===== src/rtl/klp32_pkg.sv =====
// ---------------------------------------------------------------------------
// klp32_pkg
// Shared definitions for the klp32 core's data-memory path.
//   ls_mode_t      : 3-bit LoadStoreMode, encoded like the RISC-V funct3 field
//                    so control, arbiter and data memory agree on one type.
//   MEM_PORT_CORE  : arbiter port index of the core load/store path.
//   MEM_PORT_DBG   : arbiter port index of the debug/loader requester.
// ---------------------------------------------------------------------------
package klp32_pkg;

    typedef enum logic [2:0] {
        LS_B  = 3'b000,
        LS_H  = 3'b001,
        LS_W  = 3'b010,
        LS_BU = 3'b100,
        LS_HU = 3'b101
    } ls_mode_t;

    localparam logic MEM_PORT_CORE = 1'b0;
    localparam logic MEM_PORT_DBG  = 1'b1;

endpackage


===== src/rtl/rr_arb2.sv =====
// ---------------------------------------------------------------------------
// rr_arb2
// Two-input round-robin pick, purely combinational.
//   req[1:0] : request per port
//   last     : port granted most recently
//   pick     : selected port index (meaningful only when valid)
//   valid    : at least one port is requesting
// On a tie the port that was not granted last wins; otherwise the single
// requester is picked.
// ---------------------------------------------------------------------------
module rr_arb2 (
    input  logic [1:0] req,
    input  logic       last,
    output logic       pick,
    output logic       valid
);

    always_comb begin
        valid = |req;
        if (&req) begin
            pick = ~last;
        end else begin
            pick = req[1];
        end
    end

endmodule


===== src/rtl/dmem_arbiter.sv =====
// ---------------------------------------------------------------------------
// dmem_arbiter
// Shares the single data-memory port between the core load/store path
// (port 0) and a debug/loader requester (port 1).
//   clk, reset       : rising-edge clock, synchronous active-low reset
//   req/lock/we[1:0] : per-port request, grant lock, write enable
//   addrN/wdataN/modeN: per-port command
//   gnt[1:0]         : combinational grant, one-hot or zero
//   rvalid[1:0]      : registered read-data strobe, one cycle after a read grant
//   rdata            : registered read data shared by both ports
//   core_stall       : port 0 requesting but not granted
//   mem_*            : command to the memory, mem_rdata is its combinational
//                      read data
// A locked port keeps the grant for up to MAX_BURST consecutive cycles while
// the other port waits; with the other port idle the lock is kept forever.
// ---------------------------------------------------------------------------
module dmem_arbiter
    import klp32_pkg::*;
#(
    parameter int ADDR_W    = 32,
    parameter int DATA_W    = 32,
    parameter int MAX_BURST = 4
) (
    input  logic              clk,
    input  logic              reset,
    input  logic [1:0]        req,
    input  logic [1:0]        lock,
    input  logic [1:0]        we,
    input  logic [ADDR_W-1:0] addr0,
    input  logic [ADDR_W-1:0] addr1,
    input  logic [DATA_W-1:0] wdata0,
    input  logic [DATA_W-1:0] wdata1,
    input  ls_mode_t          mode0,
    input  ls_mode_t          mode1,
    output logic [1:0]        gnt,
    output logic [1:0]        rvalid,
    output logic [DATA_W-1:0] rdata,
    output logic              core_stall,
    output logic              mem_we,
    output logic [ADDR_W-1:0] mem_addr,
    output logic [DATA_W-1:0] mem_wdata,
    output ls_mode_t          mem_mode,
    input  logic [DATA_W-1:0] mem_rdata
);

    localparam int CNT_W = $clog2(MAX_BURST) + 1;
    localparam logic [CNT_W-1:0] BURST_MAX = CNT_W'(MAX_BURST);

    logic             last_reg;
    logic             owner_valid_reg;
    logic             owner_reg;
    logic [CNT_W-1:0] burst_cnt_reg;
    logic [CNT_W-1:0] burst_cnt_next;

    logic rr_pick;
    logic rr_valid;
    logic hold;
    logic g;
    logic any_grant;
    logic lock_now;
    logic [1:0] read_gnt;

    rr_arb2 u_rr (
        .req   (req),
        .last  (last_reg),
        .pick  (rr_pick),
        .valid (rr_valid)
    );

    // The lock holder keeps the port unless it has used up its burst and
    // the other side is actually waiting.
    assign hold = owner_valid_reg & req[owner_reg]
                & ((burst_cnt_reg < BURST_MAX) | ~req[~owner_reg]);
    assign g         = hold ? owner_reg : rr_pick;
    // While reset is asserted (low) nothing is granted.
    assign any_grant = reset & (hold | rr_valid);
    assign lock_now  = any_grant & lock[g];

    for (genvar gi = 0; gi < 2; gi++) begin : g_port
        assign gnt[gi]      = any_grant & (g == 1'(gi));
        assign read_gnt[gi] = gnt[gi] & ~we[gi];
    end

    assign core_stall = req[MEM_PORT_CORE] & ~gnt[MEM_PORT_CORE];

    // With no grant the command falls back to port 0 with mem_we low.
    assign mem_we    = |(we & gnt);
    assign mem_addr  = gnt[MEM_PORT_DBG] ? addr1  : addr0;
    assign mem_wdata = gnt[MEM_PORT_DBG] ? wdata1 : wdata0;
    assign mem_mode  = gnt[MEM_PORT_DBG] ? mode1  : mode0;

    // A hold continues the current burst; any other locked grant starts one.
    always_comb begin
        burst_cnt_next = '0;
        if (lock_now) begin
            if (hold) begin
                burst_cnt_next = (burst_cnt_reg == BURST_MAX) ? burst_cnt_reg
                                                              : burst_cnt_reg + 1'b1;
            end else begin
                burst_cnt_next = CNT_W'(1);
            end
        end
    end

    always_ff @(posedge clk) begin
        if (!reset) begin
            last_reg        <= 1'b1;
            owner_valid_reg <= 1'b0;
            owner_reg       <= 1'b0;
            burst_cnt_reg   <= '0;
            rvalid          <= 2'b00;
            rdata           <= '0;
        end else begin
            if (any_grant) begin
                last_reg <= g;
            end
            owner_valid_reg <= lock_now;
            owner_reg       <= g;
            burst_cnt_reg   <= burst_cnt_next;
            rvalid          <= read_gnt;
            if (|read_gnt) begin
                rdata <= mem_rdata;
            end
        end
    end

endmodule


===== config.mk =====
export PLATFORM = ihp-sg13g2
export DESIGN_NAME = dmem_arbiter
export DESIGN_NICKNAME = d
export VERILOG_FILES = /design/src/rtl/klp32_pkg.sv /design/src/rtl/rr_arb2.sv /design/src/rtl/dmem_arbiter.sv
export SDC_FILE = /design/constraint.sdc
export NUM_CORES = 1
export LEC_CHECK = 0
export BUFFER_PORTS_ARGS = -buffer_cell sg13g2_buf_2
export CAP_MARGIN = 20
export CORE_MARGIN = 22
export CORE_UTILIZATION = 42
export CTS_BUF_LIST = sg13g2_buf_8
export DETAILED_ROUTE_END_ITERATION = 8
export PLACE_DENSITY_LB_ADDON = 0.1
export SYNTH_ARGS = -nofsm -noshare
export SYNTH_HDL_FRONTEND = slang
export SYNTH_SLANG_ARGS = --single-unit
export TNS_END_PERCENT = 5

===== constraint.sdc =====
create_clock -name clk -period 2 [get_ports clk]
set_input_delay 0.6 -clock clk [delete_from_list [all_inputs] [get_ports clk]]
set_output_delay 0.6 -clock clk [all_outputs]
set_load 0.02 [all_outputs]

==> flow_summary.json, run 1 <==
{
  "grt_pass1_wl_um": 26500,
  "ios": 279,
  "drt_iter0_markers": 129,
  "min_path_type": "reg -> reg",
  "slew_viol_final": 0,
  "maxCapViolations": 0,
  "grt_max_degree": 9,
  "grt_usage_pct": 10.3,
  "seq_area_frac_synth_pct": 36.6,
  "routabilityCongestion": 0.720,
  "finalPower_mw": 2.40,
  "synth_ff_type": "dfrbpq_1",
  "cts_root_buf": "buf_8",
  "drt.antenna.violating_nets": 0,
  "synth_cells": 274,
  "path_max_fanout": 8,
  "htreeDepth": 3,
  "powerDensity_mw_per_mm2": 276,
  "wl_metal3_um": 9540,
  "yosys.cell_types.count": 26,
  "period_share_pct": 104,
  "drv_fanout": 0,
  "worstPathRequired_ns": 1.40,
  "cp-startpoint": "req[0]",
  "die_area_mm2": 0.0246,
  "worstPathCellList": "buf_16 -> nand2b_1 -> mux2_2 -> nand3_1 -> buf_2 -> buf_8 -> buf_16 -> mux2_1 -> buf_2",
  "syn_area_per_cell_um2": 19.5,
  "wl_metal2_um": 9650,
  "syn-cell-area_mm2": 0.00535,
  "clkSlewWorstSetupHoldPaths_ns": 0.03,
  "drive_above_1_share_pct": 49.9,
  "rsz0062_at_grt": "true",
  "slew-limit-headroom_pct": 91.7,
  "tap_cells": 0,
  "ir_worst_vdd_mv": 6.14,
  "dr_total_vias": 3017,
  "worstSetupEndpointType": "output pin",
  "cts_tree": "built",
  "fin_crit_ns": 2.09,
  "wl_per_cell_um": 31.3,
  "layout.nets": 797,
  "max_slew.worst_pin.slew_ns": 0.208,
  "grt.busiest_layer": "Metal2",
  "crit_path_start_kind": "input port",
  "setup_ws_ns": -0.0852,
  "start_util_pct": 43.3,
  "p_leak_nw": 314,
  "ys_warn_count": 1,
  "rows": 29,
  "core-area_mm2": 0.0124,
  "metal3_usage_pct": 17.9,
  "final_common_cell": "buf_2",
  "cts_buffer_depth": 2,
  "grtUsagemetal4_pct": 0.114,
  "wl_metal4_um": 254,
  "drt-vias-per-instance": 4.86,
  "reg2reg_from": "owner_valid_reg",
  "crit_type": "in -> out",
  "cp_slowest_stage_delay_ns": 0.14,
  "largest_reg_flops": 32,
  "max_freq_mhz": 480,
  "syn_to_final_growth_pct": 62.4,
  "finalSetupViolations": 61,
  "place.port_buffers": 278,
  "cts.sinks": 40,
  "grt_pass1_vias": 3332,
  "drt-total-wl_um": 19400,
  "overflow": 0,
  "finClkSkew_ns": 0.00282,
  "finalSetupTns_ns": -2.90,
  "remaining_drc_errors": 0,
  "ctsHoldBuffers": 0,
  "antenna_cells": 0,
  "synth.ff_latch_count": 40,
  "hpwlAfterDp_um": 16600,
  "violations": "setup timing",
  "die_w_um": 157,
  "mostFrequentLayoutCells": "buf_2 (261), mux2_1 (100), and2_1 (67)",
  "grt_use_metal2_pct": 24.1,
  "grt_antenna_before_repair": 0,
  "final-hold-violation-count": 0,
  "clock_latency_ns": 0.17,
  "fill_cells": 569,
  "crit_arrival_ns": 1.49,
  "crit_path_top_delay_cell": "mux2_1",
  "first_pass_iters": 4,
  "die_height_um": 157,
  "min_from": "burst_cnt_reg[1]",
  "cts_buffers": 9,
  "run_status": "finished, violations left"
}
## synth_stat cells, types with 2 or more instances
library cell / number / area [um2]
mux2_2: 3 / 59.9
and2_1: 67 / 608
o21ai_1: 3 / 27.2
buf_1: 7 / 50.8
inv_1: 5 / 27.2
buf_16: 7 / 318
buf_8: 7 / 165
nand2_1: 4 / 29.0
dfrbpq_1: 40 / 1960
nor2_1: 5 / 36.3
a21oi_1: 5 / 45.4
nand2b_1: 4 / 36.3
nor2b_1: 2 / 18.1
nand3_1: 4 / 36.3
mux2_1: 100 / 1810
## through the flow
step / hold slack [ns] / setup WS [ns] / instances / utilization, % / area [um2]
2_1_floorplan: 0.309 / 0.0680 / 313 / - / 5640
3_3_place_gp: 0.335 / -0.0905 / 607 / 65.0 / 8040
3_5_place_dp: 0.345 / -0.145 / 607 / 65.0 / 8040
4_1_cts: 0.352 / -0.0926 / 618 / 69.2 / 8560
5_1_grt: 0.369 / -0.145 / 621 / 70.3 / 8700
6_report: 0.352 / -0.0852 / 621 / 70.3 / 8700
## worst max-delay path, delay by kind of cell
family | cells | cell delay [ns]
buf+inv | 5 | 0.48
mux | 2 | 0.25
simple gates | 2 | 0.17
## cell type report
type	count	area, um2	share of cell area, %
clock buffer	9	212	2.44
inverter	5	27.2	0.313
multi-input combinational	206	2820	32.4
sequential	40	1960	22.5
tie	40	290	3.34
timing repair buffer	321	3390	39.0
## where the power goes
group,total [mW],switching [mW],internal [mW]
Clock,0.524,0.195,0.330
Combinational,0.705,0.302,0.403
Sequential,1.17,0.0168,1.15
Total,2.40,0.514,1.88
## routing by layer
| layer | up-vias | part of all wire, % |
|---|---|---|
| Metal1 | 1617 | - |
| Metal2 | 1362 | 50 |
| Metal3 | 38 | 49 |
| Metal4 | 0 | 1.3 |
| Metal5 | - | 0 |
## worst paths after layout
kind	end	slack, ns	depth (start not counted)
min reg2reg	burst_cnt_reg[1]	0.35	3
max	mem_wdata[2]	-0.09	9
min	burst_cnt_reg[1]	0.35	3
max reg2reg	rdata[10]	0.54	8
## cell families after synthesis
kind of cell              share of synthesized area (%)
xor gates and xnor gates                          0.542
DFF                                                36.6
and+or+nand+nor                                    15.3
other                                             0.136
AOI/OAI and AO/OA                                  1.80
muxes                                              35.0
buffers and inverters                              10.6
## what timing repair did
item | CTS | global route
setup buffers | 2 | 3
pin swaps | 1 | 1
setup endpoints to repair | 62 | 65
resized for setup | 23 | 9
Power figures use the tool's default switching activity.
==> run 2: changes to the inputs <==
--- a/config.mk
+++ b/config.mk
@@ -7,8 +7,10 @@
 export LEC_CHECK = 0
 export BUFFER_PORTS_ARGS = -buffer_cell sg13g2_buf_2
 export CAP_MARGIN = 20
+export CELL_PAD_IN_SITES_DETAIL_PLACEMENT = 1
+export CELL_PAD_IN_SITES_GLOBAL_PLACEMENT = 1
 export CORE_MARGIN = 22
-export CORE_UTILIZATION = 42
+export CORE_UTILIZATION = 31
 export CTS_BUF_LIST = sg13g2_buf_8
 export DETAILED_ROUTE_END_ITERATION = 8
 export PLACE_DENSITY_LB_ADDON = 0.1
==> run 2 against run 1 <==
Effect of this change: the run still ends with setup timing unresolved; sequential cell count unchanged; worst hold slack improved by 0.0024 ns; design area grew 1.6%; clock-buffer cell count did not move; via count rose by 0.46%; die area increased by 25%; utilization decreased by 18 points; non-clock buffer count shrank 3; clock power up 2%; register-to-register slack better by 0.08 ns; combinational power grew 2%; critical path depth unchanged; critical path type unchanged.
==> flow_summary.json, run 2 (same netlist as run 1, synthesis figures left out) <==
{
  "remaining_drc_errors": 0,
  "fill_cells": 1188,
  "min_path_cells": 3,
  "syn_to_final_growth_pct": 65.1,
  "core-area_mm2": 0.0168,
  "cts_root_buf": "buf_8",
  "rsz0062_at_grt": "true",
  "period_share_pct": 102,
  "tap_cells": 0,
  "die_area_mm2": 0.0308,
  "min_from": "burst_cnt_reg[1]",
  "hpwlAfterDp_um": 17700,
  "ir_worst_vdd_mv": 2.77,
  "overflow": 0,
  "rr_endpoint": "rdata[19]",
  "drv_fanout": 0,
  "grt_pass1_vias": 3448,
  "stdcell_area_mm2": 0.00884,
  "path_max_fanout": 7,
  "run_status": "finished, violations left",
  "wl_per_cell_um": 32.6,
  "min_path_type": "reg -> reg",
  "finalSetupViolations": 67,
  "finalPower_mw": 2.42,
  "final-hold-violation-count": 0,
  "maxCapViolations": 0,
  "drt.antenna.violating_nets": 0,
  "clkSlewWorstSetupHoldPaths_ns": 0.03,
  "grt_pass1_wl_um": 28000,
  "fin_crit_ns": 2.04,
  "grt_antenna_before_repair": 0,
  "largest_reg_flops": 32,
  "dr_total_vias": 3031,
  "die_w_um": 175,
  "grt_max_degree": 9,
  "worstPathRequired_ns": 1.40,
  "crit_path_start_kind": "input port",
  "cts_buffers": 9,
  "seqCellArea_mm2": 0.00196,
  "powerDensity_mw_per_mm2": 274,
  "p_leak_nw": 519,
  "max_freq_mhz": 490,
  "holdWs_ns": 0.355,
  "reg2reg_from": "owner_valid_reg",
  "die_height_um": 175,
  "max_slew.worst_pin.slew_ns": 0.237,
  "layout.nets": 794,
  "htreeDepth": 3,
  "cts_tree": "built",
  "crit_type": "in -> out",
  "postPlaceCellArea_mm2": 0.00800,
  "drt-total-wl_um": 20100,
  "start_util_pct": 31.8,
  "cts_buffer_depth": 2,
  "drive_above_1_share_pct": 50.8,
  "hold_path_end": "burst_cnt_reg[1]",
  "stdcell_count": 618,
  "final_common_cell": "buf_2",
  "violations": "setup timing",
  "mostFrequentLayoutCells": "buf_2 (263), mux2_1 (100), and2_1 (67)",
  "slew_viol_final": 0,
  "rows": 34,
  "antenna_cells": 0,
  "place.port_buffers": 278,
  "clock_latency_ns": 0.17,
  "ios": 279,
  "crit_arrival_ns": 1.44,
  "first_pass_iters": 4,
  "cts.sinks": 40,
  "multiInputGateArea_mm2": 0.00282,
  "worstSetupEndpointType": "output pin",
  "r2r_cells": 7,
  "finalSetupTns_ns": -1.20,
  "grt_usage_pct": 8.56,
  "routabilityCongestion": 0.655,
  "drt-vias-per-instance": 4.90,
  "drt_iter0_markers": 125,
  "setup_ws_ns": -0.0421,
  "dpl.cell_count": 606,
  "r2r_slack_ns": 0.62,
  "slew-limit-headroom_pct": 90.5,
  "finClkSkew_ns": 0.00306
}
-- run 2: cell types whose count changed in the layout (fill, tap and decap cells not counted) --
cell	before	now
nand2_1	4	3
buf_1	24	18
nand2_2	0	1
buf_2	261	263
buf_8	38	34
buf_16	2	8
buf_4	5	4
-- run 2: layout make-up --
type / instances / share of cell area (%)
Sequential cell: 40 / 22.2
Tie cell: 40 / 3.28
Multi-Input combinational cell: 206 / 31.9
Clock buffer: 9 / 2.40
Timing Repair Buffer: 318 / 39.9
Inverter: 5 / 0.308
-- run 2: per-layer routing --
layer,global-route usage (%),wire length [um]
Metal5,0,0
Metal4,0.251,244
Metal3,13.2,8580
Metal2,21.8,11300
-- run 2: worst max-delay path by stage --
stage	from	to	slack [ns]	depth (start not counted)
after floorplan	req[0]	mem_addr[0]	0.07	7
after global placement	req[0]	mem_wdata[17]	-0.09	8
after detailed placement	req[0]	mem_wdata[23]	-0.12	8
after CTS	req[0]	mem_wdata[19]	-0.04	9
after global routing	req[0]	mem_addr[18]	-0.09	9
final	req[0]	mem_addr[26]	-0.04	9
-- run 2: worst max-delay path: stages --
cell and delay [ns]:
buf_16 0.05, nand2b_1 0.05, mux2_2 0.14, nand3_1 0.04, buf_4 0.11, buf_16 0.09
buf_8 0.07, mux2_1 0.18, buf_8 0.10
-- run 2: timing repair --
item                       4_1_cts  5_1_grt
resized for setup               37       11
hold endpoints to repair         0        0
pin swaps                        1        0
setup buffers                    2        1
setup endpoints to repair       65       67
hold buffers                     0        0
-- run 2: through the flow --
stage / utilization [%] / setup slack (ns)
2_1_floorplan: - / 0.0680
5_1_grt: 52.5 / -0.0854
3_3_place_gp: 47.5 / -0.0912
3_5_place_dp: 47.5 / -0.124
4_1_cts: 51.6 / -0.0430
6_report: 52.5 / -0.0421
-- run 2: power breakdown --
part | internal, mW | total (mW) | switching, mW
logic | 0.417 | 0.719 | 0.302
registers | 1.15 | 1.17 | 0.0177
clock network | 0.330 | 0.537 | 0.207
total | 1.90 | 2.42 | 0.526
